### config.mk
export PLATFORM = ihp-sg13g2
export DESIGN_NAME = fsm_seq_arbiter
export DESIGN_NICKNAME = d
export VERILOG_FILES = /design/src/rtl/fsm_pkg.sv /design/src/rtl/fsm_seq_arbiter_rr_pick.sv /design/src/rtl/fsm_seq_arbiter.sv
export SDC_FILE = /design/constraint.sdc
export NUM_CORES = 1
export LEC_CHECK = 0
export BUFFER_PORTS_ARGS = -buffer_cell sg13g2_buf_4
export CORE_AREA = 20 20 83 86
export CTS_CLUSTER_DIAMETER = 150
export DETAILED_ROUTE_END_ITERATION = 6
export DIE_AREA = 0 0 103 106
export PLACE_DENSITY = 0.59
export SYNTH_ARGS = -nofsm -noshare
export SYNTH_HDL_FRONTEND = slang
export SYNTH_HIERARCHICAL = 1
export SYNTH_SLANG_ARGS = --single-unit
### constraint.sdc
create_clock -name clk -period 1.51 [get_ports clk]
set_clock_uncertainty 0.2 [all_clocks]
set_input_delay 0.302 -clock clk [delete_from_list [all_inputs] [get_ports clk]]
set_output_delay 0.302 -clock clk [all_outputs]
set_load 0.05 [all_outputs]
### src/rtl/fsm_pkg.sv
// Phase encoding shared by the sequencer arbiter and every phase-driven datapath block.
package fsm_pkg;
  typedef enum logic [1:0] {
    IDLE = 2'b00,
    S1   = 2'b01,
    S2   = 2'b10
  } phase_t;
endpackage

### src/rtl/fsm_seq_arbiter_rr_pick.sv
// Combinational rotate-priority picker: first set req after index `last`, wrapping modulo NUM_REQ.
module rr_pick #(
  parameter  int NUM_REQ = 4,
  localparam int ID_W    = $clog2(NUM_REQ)
) (
  input  logic [NUM_REQ-1:0] req,
  input  logic [ID_W-1:0]    last,
  output logic [ID_W-1:0]    winner,
  output logic               any_valid
);

  // Scan farthest-to-nearest so the nearest set bit after `last` is written last and wins.
  always_comb begin
    logic [ID_W-1:0] idx;
    idx       = '0;
    winner    = '0;
    any_valid = 1'b0;
    for (int k = NUM_REQ; k >= 1; k--) begin
      idx = ID_W'((int'(last) + k) % NUM_REQ);
      if (req[idx]) begin
        winner    = idx;
        any_valid = 1'b1;
      end
    end
  end

endmodule

### src/rtl/fsm_seq_arbiter.sv
// Round-robin owner of the shared IDLE->S1->S2 sequencer; latches the winner's command per operation.
// Optional FSM_ARB_LOCK_EN adds a per-requester lock input that lets the owner re-grant itself.
module fsm_seq_arbiter
  import fsm_pkg::*;
#(
  parameter  int NUM_REQ = 4,
  parameter  int CMD_W   = 2,
  localparam int ID_W    = $clog2(NUM_REQ)
) (
  input  logic                     clk,
  input  logic                     reset,
  input  logic [NUM_REQ-1:0]       req,
  input  logic [NUM_REQ*CMD_W-1:0] cmd,
`ifdef FSM_ARB_LOCK_EN
  input  logic [NUM_REQ-1:0]       lock,
`endif
  output logic [NUM_REQ-1:0]       grant,
  output logic [1:0]               phase,
  output logic [CMD_W-1:0]         seq_cmd,
  output logic                     busy,
  output logic                     done,
  output logic [ID_W-1:0]          done_id
);

  phase_t              phase_q, phase_n;
  logic [NUM_REQ-1:0]  grant_n;
  logic [CMD_W-1:0]    cmd_n;
  logic [ID_W-1:0]     last, last_n, owner, owner_n;
  logic                done_n;
  logic [ID_W-1:0]     done_id_n;
  logic [ID_W-1:0]     pick_id, win_id;
  logic                pick_any, win_ok, relock_win;
  logic [CMD_W-1:0]    cmd_arr [NUM_REQ];

  for (genvar i = 0; i < NUM_REQ; i++) begin : g_cmd
    assign cmd_arr[i] = cmd[i*CMD_W +: CMD_W];
  end

  rr_pick #(.NUM_REQ(NUM_REQ)) u_pick (
    .req       (req),
    .last      (last),
    .winner    (pick_id),
    .any_valid (pick_any)
  );

`ifdef FSM_ARB_LOCK_EN
  // Set in S2 when the owner asks to keep the sequencer; consumed by the arbitration in the done cycle.
  logic relock_q, relock_n;

  always_ff @(posedge clk or posedge reset) begin
    if (reset) relock_q <= 1'b0;
    else       relock_q <= relock_n;
  end

  assign relock_win = relock_q;
  assign win_ok     = relock_q | pick_any;
  assign win_id     = relock_q ? owner : pick_id;
`else
  assign relock_win = 1'b0;
  assign win_ok     = pick_any;
  assign win_id     = pick_id;
`endif

  always_ff @(posedge clk or posedge reset) begin
    if (reset) begin
      phase_q <= IDLE;
      grant   <= '0;
      seq_cmd <= '0;
      last    <= ID_W'(NUM_REQ - 1);
      owner   <= '0;
      done    <= 1'b0;
      done_id <= '0;
    end else begin
      phase_q <= phase_n;
      grant   <= grant_n;
      seq_cmd <= cmd_n;
      last    <= last_n;
      owner   <= owner_n;
      done    <= done_n;
      done_id <= done_id_n;
    end
  end

  always_comb begin
    phase_n   = phase_q;
    grant_n   = grant;
    cmd_n     = seq_cmd;
    last_n    = last;
    owner_n   = owner;
    done_n    = 1'b0;
    done_id_n = done_id;
`ifdef FSM_ARB_LOCK_EN
    relock_n  = relock_q;
`endif
    unique case (phase_q)
      IDLE: begin
`ifdef FSM_ARB_LOCK_EN
        relock_n = 1'b0;
`endif
        if (win_ok) begin
          phase_n = S1;
          grant_n = NUM_REQ'(1) << win_id;
          cmd_n   = cmd_arr[win_id];
          owner_n = win_id;
          if (!relock_win) last_n = win_id;
        end
      end
      S1: phase_n = S2;
      S2: begin
        phase_n   = IDLE;
        grant_n   = '0;
        done_n    = 1'b1;
        done_id_n = owner;
`ifdef FSM_ARB_LOCK_EN
        relock_n  = lock[owner] & req[owner];
`endif
      end
      default: begin
        phase_n = IDLE;
        grant_n = '0;
      end
    endcase
  end

  assign phase = phase_q;
  assign busy  = (phase_q != IDLE);

endmodule
Word level (Yosys, flattened, before mapping)

Index checks and enable logic that the tools add are counted.

Bits of input ports: 14
Bits in registers: 15

Bitwise logic cells: 2
$lt $le $gt $ge: 5
Reductions and logical operators: 4
Eq/ne operators: 3
Add/subtract/negate cells: 4
Muxes and demuxes: 24
Shift operators: 1

Operators by type and width:

| cell                                                       | number |
|---|---|
| two-way mux 2 bit                                          | 7 |
| less-than comparator 2 x 3 -> 1 bit, second input constant | 4 |
| two-way mux 1 bit                                          | 9 |
| binary-select mux 1 bit (select 2 bit)                     | 4 |
| one-hot mux 4 bit (2 select lines)                         | 1 |
| adder 2 x 1 -> 2 bit, second input constant                | 2 |
| adder 2 bit, second input constant                         | 2 |
| binary-select mux 2 bit (select 2 bit)                     | 1 |
| two-way mux 4 bit                                          | 1 |
| one-hot mux 2 bit (2 select lines)                         | 1 |
| AND reduction 2 bit                                        | 2 |
| << shifter 1 x 2 -> 4 bit, first input constant            | 1 |
| >= comparator 3 bit, second input constant                 | 1 |
| inverter 2 -> 3 bit                                        | 1 |
| == test 2 x 1 -> 1 bit, second input constant              | 1 |
| == test 2 bit, second input constant                       | 1 |
| zero test 2 bit                                            | 1 |
| inequality test 2 bit, second input constant               | 1 |
| nonzero test 2 bit                                         | 1 |
| inverter 1 bit                                             | 1 |

Logic depth before layout (Yosys ltp)

Gate-level depths: netlist of the first run.

Word-level depth: 11
Gate-level depth with buffers: 7

Cells and area by module

Netlist of the first run, hierarchy kept.

By module, submodules not included:

| module          | sequential area each (um^2) | instances | area each (um^2) | cells an instance |
|---|---|---|---|---|
| fsm_seq_arbiter | 734.8                       | 1         | 1164.8           | 51 |
| rr_pick         | 0.0                         | 1         | 141.5            | 15 |

Worst setup path before layout of the first run

Ideal clock, no wire load.

Path kind: input to register
Start point: input port req[3]
End point: register seq_cmd[1]
Cell stages on the path: 5
Slack: 0.098 ns
Setup time: 0.123 ns
Path buffers: 0
Data arrival time: 1.088 ns
Cell sequence: nor2b_1 a21oi_1 o21ai_1 mux4_1 mux2_1

Longest elaborated chain between the ends: 10
Elaborated cells between the ends (all ways): 21
Classes of those cells: mux: 19; bitwise: 1; reduce/logical: 1

Ends and longest elaborated chain:

| item                                                     | line                          | text |
|---|---|---|
| from (decl)                                              | fsm_seq_arbiter.sv:12         | `input logic [NUM_REQ-1:0] req,` |
| binary-select mux 1 bit (select 2 bit)                   | fsm_seq_arbiter_rr_pick.sv:20 | `if (req[idx]) begin` |
| two-way mux 1 bit (not written as such)                  | fsm_seq_arbiter_rr_pick.sv:20 |  |
| two-way mux 2 bit (3 in a row)                           | fsm_seq_arbiter_rr_pick.sv:20 |  |
| two-way mux 2 bit (*)                                    | fsm_seq_arbiter_rr_pick.sv:20 |  |
| net pick_id[0]                                           | fsm_seq_arbiter.sv:31         | `logic [ID_W-1:0] pick_id, win_id;` |
| inverter 2 -> 3 bit (not written as such) (*)            | fsm_seq_arbiter.sv:103        | `cmd_n = cmd_arr[win_id];` |
| binary-select mux 2 bit (select 2 bit) (*)               | fsm_seq_arbiter.sv:103        |  |
| two-way mux 2 bit (not written as such) (*) (2 in a row) | fsm_seq_arbiter.sv:103        |  |
| to (signal assigned)                                     | fsm_seq_arbiter.sv:76         | `seq_cmd <= cmd_n;` |
| to (decl)                                                | fsm_seq_arbiter.sv:19         | `output logic [CMD_W-1:0] seq_cmd,` |

Mark *: on every way through the listed nets, which the timed path passes. The rest lies on a longest branch. The select of a mux whose other input is x is not followed.
A chain may end at the register's enable or synchronous reset.

Worst setup path in the final report of the first run

Start point: register last[1]
End point: register grant[2]

Longest elaborated chain between the ends: 10
Elaborated cells between the ends (all ways): 25
Classes of those cells: add/sub: 4; eq/ne: 1; shift: 1; mux: 18; reduce/logical: 1

Ends and longest elaborated chain:

| item                                    | line                          | text |
|---|---|---|
| from (decl)                             | fsm_seq_arbiter.sv:28         | `logic [ID_W-1:0] last, last_n, owner, owner_n;` |
| from (signal assigned)                  | fsm_seq_arbiter.sv:69         | `last <= ID_W'(NUM_REQ - 1);` |
| from (signal assigned)                  | fsm_seq_arbiter.sv:77         | `last <= last_n;` |
| adder 2 x 1 -> 2 bit                    | fsm_seq_arbiter_rr_pick.sv:19 | `idx = ID_W'((int'(last) + k) % NUM_REQ);` |
| binary-select mux 1 bit (select 2 bit)  | fsm_seq_arbiter_rr_pick.sv:20 |  |
| two-way mux 1 bit (not written as such) | fsm_seq_arbiter_rr_pick.sv:20 |  |
| two-way mux 2 bit (3 in a row)          | fsm_seq_arbiter_rr_pick.sv:20 |  |
| two-way mux 2 bit (*)                   | fsm_seq_arbiter_rr_pick.sv:20 |  |
| net pick_id[0]                          | fsm_seq_arbiter.sv:31         |  |
| << shifter 1 x 2 -> 4 bit (*)           | fsm_seq_arbiter.sv:102        | `grant_n = NUM_REQ'(1) << win_id;` |
| two-way mux 4 bit (*)                   | fsm_seq_arbiter.sv:100        | `if (win_ok) begin` |
| one-hot mux 4 bit (2 select lines) (*)  | fsm_seq_arbiter.sv:95         | `unique case (phase_q)` |
| to (signal assigned)                    | fsm_seq_arbiter.sv:75         | `grant <= grant_n;` |
| to (decl)                               | fsm_seq_arbiter.sv:17         | `output logic [NUM_REQ-1:0] grant,` |

Marks and branches as above.

==> flow_summary.ini, run 1 <==
[sta]
relSlewSlack = 0.908
finalSetupViolCount = 0
fmax_mhz = 757
layout_setup_ws_ns = 0.189
drv_fanout = 0
whs_ns = 0.100
tns_ns = 0
min_period_ns = 1.32
timing.final.max_slew_violations = 0
period_share = 0.875
hold_viol = 0
rsz0062_at_grt = false
worstMarginPinSlew_ns = 0.231

[clocking]
postCtsSetupBuffers = 0
cts.sinks = 15
cts.clk_slew.worst_paths_ns = 0.05
clk_path_buf_depth = 2
root_buffer = buf_2
htree_levels = 2
cts_tree = built
cts_buffers = 5
ctsHoldBuffers = 0
clk_latency_ns = 0.18
ctsResizeCount = 0

[synth]
synth_seq_cells = 15
ys_seq_area_frac = 0.563
netlist_area_mm2 = 0.00131
yosys.area_share.simple = 0.135
syn_nets = 80
synth-warning-count = 4
synth_xor_area_frac = 0
synth.most_common_cell = dfrbpq_1
synth_ff_type = dfrbpq_1
synth_cells = 66
yosys.area.top_type_share = 0.563
synth_largest_area_cell = dfrbpq_1
synth_compound_area_frac = 0.0708
synthTopCellsByCount = dfrbpq_1 (15), inv_1 (9), mux2_1 (9), a21oi_1 (8)
synth.area.top_cells = dfrbpq_1 (56%), mux2_1 (13%), mux4_1 (5.8%), a21oi_1 (5.6%), inv_1 (3.8%)
synth_comb_area_leader = multiplexers
avgSynthCellArea_um2 = 19.8
synth_mux_area_frac = 0.183
ys_types = 15

[placement]
port_buffers = 25
pre_cts_slack_ns = 0.0420
dpl.hpwl_mm = 2.04
dp.cells = 93
place.gp.congestion = 0.589

[worst_setup_path]
r2r_start = last[1]
crit_chain = inv_1, mux2_1, a22oi_1, o21ai_1, buf_1, inv_1, nand3_1, a21oi_1
critPathSlowestCell = dfrbpq_1
reg2reg_slack_ns = 0.19
cp.buffers_inverters = 3
cp_slowest_stage_delay_ns = 0.18
critPathArrivalTime_ns = 1.18
reg2reg_to = grant[2]
crit_top_cell = inv_1
cp-end-kind = flip-flop
path_max_fanout = 5
cp_top_family = buffers and inverters
critPathKind = reg2reg
r2r_cells = 8
startpoint_type = flip-flop
worst-path-stages = 8
cp.required_ns = 1.37

[route]
metal3_length_mm = 1.22
avgViaCountPerCell = 5.40
wire_per_inst_um = 24.9
wl_metal2_mm = 1.24
drt_iter0_drc = 27
wirelength_mm = 2.46
drc = 0
ant_nets = 0
route.metal4.wl_um = 0
highest_layer = Metal3
drt_first_pass_iters = 4
vias = 535

[worst_hold_path]
hold_path_depth = 2
min_from = grant[1]
hp-class = reg2reg
whs_endpoint = grant[1]

[finish]
area_growth_pct = 33.5
diodes = 0
nNetsFinal = 114
stdcell_count = 99
layout-drive-gt1-share = 0.313

[die]
row_count = 16
tap_cells = 0
die-area_mm2 = 0.0109
start_util = 0.346
die-height_um = 106
dieWidth_um = 103
core_region_area_mm2 = 0.00377
io_pins = 26

[job]
cap_violations = 0

[pwr]
peakVddDrop_uv = 6140
total_power_uw = 1880
total_leakage_power_uw = 0.139
power_density_mw_per_mm2 = 1080

[grt]
grt_pass1_vias = 620
grt_max_degree = 9
grt_overflow_total = 0
grt_pass1_wl_mm = 3.94
grt_usage = 0.0353
antenna_found_initial = 0

[run_status]
status = finished, final reports clean
==> sequential cells by signal, summed over array words and instances (netlist names) <==
name     count
grant        4
done_id      2
last         2
owner        2
phase        2
seq_cmd      2
done         1
==> layout make-up <==
type                            count  area (µm²)
Clock buffer                        5        45.4
Inverter                            9        49.0
Clock inverter                      1        5.44
Sequential cell                    15         735
Multi-Input combinational cell     41         508
Timing Repair Buffer               28         401
Fill cell                         225        2030
==> metal layers <==
| metal | up-vias | global-route usage |
|---|---|---|
| Metal1 | 304 | - |
| Metal2 | 231 | 0.0878 |
| Metal3 | 0 | 0.0576 |
| Metal4 | 0 | 0 |
| Metal5 | - | 0 |
==> report_power, final <==
group	switching [µW]	internal [µW]	total (µW)
Combinational	457	381	838
Sequential	74.8	808	883
Clock	86.8	67.3	154
==> worst min-delay path: stages, from the launching register on <==
cell      delay (ns)
dfrbpq_1        0.19
nand2_1         0.04
a21oi_1         0.05
==> kinds of logic (layout without fill, tap and decap cells) <==
logic type      Yosys count  after routing
simple gates             20             20
flops                    15             15
mux                      11             11
compound gates           10             10
buf+inv                  10             43
==> worst max-delay path by stage <==
stage                       start  slack, ns         end
after floorplan            req[3]        0.1  seq_cmd[1]
after global placement     req[3]       0.06  seq_cmd[0]
after detailed placement   req[3]       0.04  seq_cmd[0]
after CTS                 last[1]       0.17    grant[2]
after global routing      last[1]       0.07    grant[2]
final                     last[1]       0.19    grant[2]
==> cells in the final DEF (no fill, tap or decap), drive strengths merged <==
cell / Yosys / routed
buf: 1 / 33
dfrbpq: 15 / 15
inv: 9 / 10
mux2: 9 / 9
a21oi: 8 / 8
nor2b: 5 / 5
nand2: 5 / 5
nand3: 4 / 4
or2: 2 / 2
mux4: 2 / 2
nand2b: 2 / 2
a22oi: 1 / 1
o21ai: 1 / 1
or4: 1 / 1
nor2: 1 / 1
==> through the flow <==
stage / cell area (µm²) / utilization
after floorplan: 1310 / -
after global placement: 1690 / 0.449
after detailed placement: 1690 / 0.449
after CTS: 1740 / 0.462
after global routing: 1740 / 0.462
final: 1740 / 0.462
(Power assumes the default switching activity.)
==> run 2: changes to the inputs <==
--- a/config.mk
+++ b/config.mk
@@ -7,6 +7,7 @@
 export LEC_CHECK = 0
 export BUFFER_PORTS_ARGS = -buffer_cell sg13g2_buf_4
 export CORE_AREA = 20 20 83 86
+export CTS_BUF_LIST = sg13g2_buf_16
 export CTS_CLUSTER_DIAMETER = 150
 export DETAILED_ROUTE_END_ITERATION = 6
 export DIE_AREA = 0 0 103 106
==> flow_summary.ini, run 2 (synthesized netlist as in run 1, its figures left out) <==
[placement]
dpl.hpwl_mm = 2.04
dp.cells = 93
port_buffers = 25
place.gp.congestion = 0.589

[grt]
grt_max_degree = 9
grt_usage = 0.0351
grt_overflow_total = 0
grt_pass1_wl_mm = 3.95
grt_pass1_vias = 608
antenna_found_initial = 0

[finish]
stdcell_count = 99
nNetsFinal = 114
top_register = grant
area_growth_pct = 47.4
layout_commonest_cell = buf_4
final_cell_mix = buf_4 (25), dfrbpq_1 (15), inv_1 (10), mux2_1 (9), a21oi_1 (8)
utilization = 0.510
largest_reg_flops = 4
layout-drive-gt1-share = 0.313
diodes = 0

[die]
io_pins = 26
start_util = 0.346
dieWidth_um = 103
tap_cells = 0
die-area_mm2 = 0.0109
row_count = 16
die-height_um = 106
core_region_area_mm2 = 0.00377

[route]
drc = 0
wirelength_mm = 2.45
ant_nets = 0
drt_iter0_drc = 31
wire_per_inst_um = 24.7
vias = 536
drt_first_pass_iters = 4
avgViaCountPerCell = 5.41

[worst_setup_path]
cp-end-kind = flip-flop
cp.required_ns = 1.32
startpoint_type = input pin
reg2reg_slack_ns = 0.20
critPathKind = in2reg
critPathArrivalTime_ns = 1.13
path_max_fanout = 5

[clocking]
clk_path_buf_depth = 2
postCtsSetupBuffers = 0
cts_tree = built
cts_buffers = 5
ctsResizeCount = 0
clk_latency_ns = 0.13
htree_levels = 2
root_buffer = buf_16
ctsHoldBuffers = 0
cts.sinks = 15
cts.clk_slew.worst_paths_ns = 0.02

[pwr]
total_power_uw = 2350
power_density_mw_per_mm2 = 1220
total_leakage_power_uw = 0.134
peakVddDrop_uv = 6150

[sta]
fmax_mhz = 757
whs_ns = 0.0923
worstMarginPinSlew_ns = 0.230
period_share = 0.875
finalSetupViolCount = 0
min_period_ns = 1.32
rsz0062_at_grt = false
hold_viol = 0
timing.final.max_slew_violations = 0
relSlewSlack = 0.908
drv_fanout = 0
tns_ns = 0

[worst_hold_path]
hp-class = reg2reg

[run_status]
status = finished, final reports clean

[job]
cap_violations = 0
## run 2: cell type report
class | count | area (µm²)
flip-flops and latches | 15 | 735
inverters | 9 | 49.0
multi-input cells | 41 | 508
clock buffers | 5 | 227
clock inverters | 1 | 5.44
repair buffers | 28 | 401
fillers | 207 | 1850
## run 2: worst max-delay path, cell delays in order
cell and delay (ns):
buf_4 0.07, nor2b_1 0.10, a21oi_1 0.07, a21oi_1 0.20, mux4_1 0.28, mux2_1 0.11
## run 2: power breakdown
| group | switching (µW) | internal (µW) | total (µW) |
|---|---|---|---|
| sequential | 75.5 | 813 | 888 |
| clock | 141 | 482 | 623 |
| combinational | 458 | 381 | 839 |
| total | 674 | 1680 | 2350 |
## run 2: path summary, 6_finish.rpt
kind / cells past startpoint / endpoint / start
max in group asynchronous: 3 / seq_cmd[1] / reset
min: 2 / grant[1] / grant[1]
max reg2reg: 8 / grant[2] / last[1]
min reg2reg: 2 / grant[1] / grant[1]
max: 6 / seq_cmd[0] / req[3]
min in group asynchronous: 2 / grant[3] / reset
## run 2: per-layer routing
| metal | up-vias | track usage | wire, µm |
|---|---|---|---|
| Metal1 | 307 | - | - |
| Metal2 | 227 | 0.0883 | 1260 |
| Metal3 | 2 | 0.0566 | 1180 |
| Metal4 | 0 | 0 | 7 |
| Metal5 | - | 0 | 0 |
## run 2: metrics by stage
| stage | setup slack, ns | area [µm²] |
|---|---|---|
| after detailed placement | 0.0420 | 1690 |
| after global routing | 0.0836 | 1930 |
| after CTS | 0.177 | 1930 |
| after global placement | 0.0640 | 1690 |
| after floorplan | 0.0984 | 1310 |
| final | 0.189 | 1930 |
==> run 3: changes to the inputs <==
==> constraint.sdc (replaced) <==
create_clock -name clk -period 1.51 [get_ports clk]
set_clock_uncertainty 0.2 [all_clocks]
set_input_delay 0.3775 -clock clk [delete_from_list [all_inputs] [get_ports clk]]
set_output_delay 0.3775 -clock clk [all_outputs]
set_load 0.05 [all_outputs]
==> flow_summary.ini, run 3 (synthesized netlist as in run 1, its figures left out) <==
[worst_setup_path]
crit_end = seq_cmd[1]
r2r_cells = 8
critPathKind = in2reg
critPathLaunch = req[3]
cp-end-kind = flip-flop
cp.buffers_inverters = 1
crit_chain = buf_4, nor2b_1, a21oi_1, o21ai_1, mux4_1, mux2_1
worst-path-stages = 6
path_max_fanout = 5
cp.required_ns = 1.32
cp_slowest_stage_delay_ns = 0.28
critPathArrivalTime_ns = 1.22
reg2reg_slack_ns = 0.20
r2r_start = last[1]
startpoint_type = input pin
critPathSlowestCell = mux4_1
cp_top_family = multiplexers
reg2reg_to = grant[0]

[grt]
grt_pass1_vias = 605
grt_usage = 0.0343
grt_pass1_wl_mm = 3.95
grt_overflow_total = 0
grt_max_degree = 9
antenna_found_initial = 0

[finish]
diodes = 0
layout_commonest_cell = buf_4
ff_latch_area_um2 = 735
final_area_mm2 = 0.00193
layout-drive-gt1-share = 0.310
nFillCells = 205
top_register = grant
nNetsFinal = 115
final_cell_mix = buf_4 (25), dfrbpq_1 (15), inv_1 (10), mux2_1 (9), a21oi_1 (8)
multi_input_area_um2 = 508
largest_reg_flops = 4
area_growth_pct = 47.9

[sta]
worstMarginPinSlew_ns = 0.238
hold_viol = 0
whs_ns = 0.0962
relSlewSlack = 0.905
period_share = 0.932
min_period_ns = 1.41
finalSetupViolCount = 0
drv_fanout = 0
rsz0062_at_grt = false
fmax_mhz = 710
timing.final.max_slew_violations = 0

[clocking]
clk_latency_ns = 0.13
cts_buffers = 5
cts.sinks = 15
ctsResizeCount = 0
root_buffer = buf_16
cts.clk_slew.worst_paths_ns = 0.02
postCtsSetupBuffers = 0
clk_path_buf_depth = 2
htree_levels = 2
cts_tree = built
ctsHoldBuffers = 0

[route]
wire_per_inst_um = 23.9
ant_nets = 0
vias = 573
wl_metal2_mm = 1.08
drt_first_pass_iters = 4
drc = 0
route.metal4.wl_um = 57
avgViaCountPerCell = 5.73
drt_iter0_drc = 25
wirelength_mm = 2.39
metal3_length_mm = 1.26

[pwr]
power_density_mw_per_mm2 = 1220
peakVddDrop_uv = 5850
total_leakage_power_uw = 0.134

[die]
tap_cells = 0
dieWidth_um = 103
start_util = 0.346
io_pins = 26
die-area_mm2 = 0.0109
core_region_area_mm2 = 0.00377
die-height_um = 106
row_count = 16

[placement]
dpl_cell_area_mm2 = 0.00170
dpl.hpwl_mm = 1.99
port_buffers = 25
place.gp.congestion = 0.577

[run_status]
status = finished, final reports clean

[job]
cap_violations = 0

[worst_hold_path]
hp-class = reg2reg
[run 3: changes by cell type in the layout (fill, tap and decap cells not counted), sizes merged]
cell,previous run,this run
buf,33,34
[run 3: cell type report]
type / instances / share of cell area
clock buffers: 5 / 0.117
clock inverters: 1 / 0.00282
inverters: 9 / 0.0254
multi-input cells: 41 / 0.263
flip-flops and latches: 15 / 0.380
repair buffers: 29 / 0.211
[run 3: power breakdown]
group | total [µW] | switching, µW | internal, µW
Clock | 623 | 140 | 482
Combinational | 840 | 456 | 384
Sequential | 889 | 76.5 | 813
[run 3: per-layer routing]
| layer | vias to the layer above | share of wire | GRT usage |
|---|---|---|---|
| Metal1 | 309 | - | - |
| Metal2 | 255 | 0.45 | 0.0786 |
| Metal3 | 9 | 0.53 | 0.0592 |
| Metal4 | 0 | 0.024 | 0.00230 |
| Metal5 | - | 0 | 0 |
[run 3: per-stage QoR]
stage	setup WS [ns]	util	cells	total power [µW]	setup TNS (ns)
final	0.102	0.512	100	2350	0
after floorplan	0.0229	-	66	1470	0
after global placement	-0.0128	0.450	94	1740	-0.0128
after detailed placement	-0.0420	0.450	94	1750	-0.157
after global routing	0.0294	0.512	100	2460	0
after CTS	0.0945	0.512	100	2380	0
[run 3: worst min path at each step]
stage                     to  slack [ns]  startpoint  cells past startpoint
floorplan            last[0]         0.1     last[0]                      1
global placement    grant[1]        0.09    grant[1]                      2
detailed placement  grant[3]        0.09    grant[3]                      2
CTS                 grant[3]         0.1    grant[3]                      2
global route        grant[2]        0.13    grant[2]                      2
finish              grant[3]         0.1    grant[3]                      2
[run 3: worst register-to-register path: stages (launching register included)]
cell and delay (ns):
dfrbpq_1 0.17, inv_1 0.08, mux2_1 0.18, a22oi_1 0.08, o21ai_1 0.11, buf_1 0.12
inv_1 0.06, nand3_1 0.08, a21oi_1 0.09
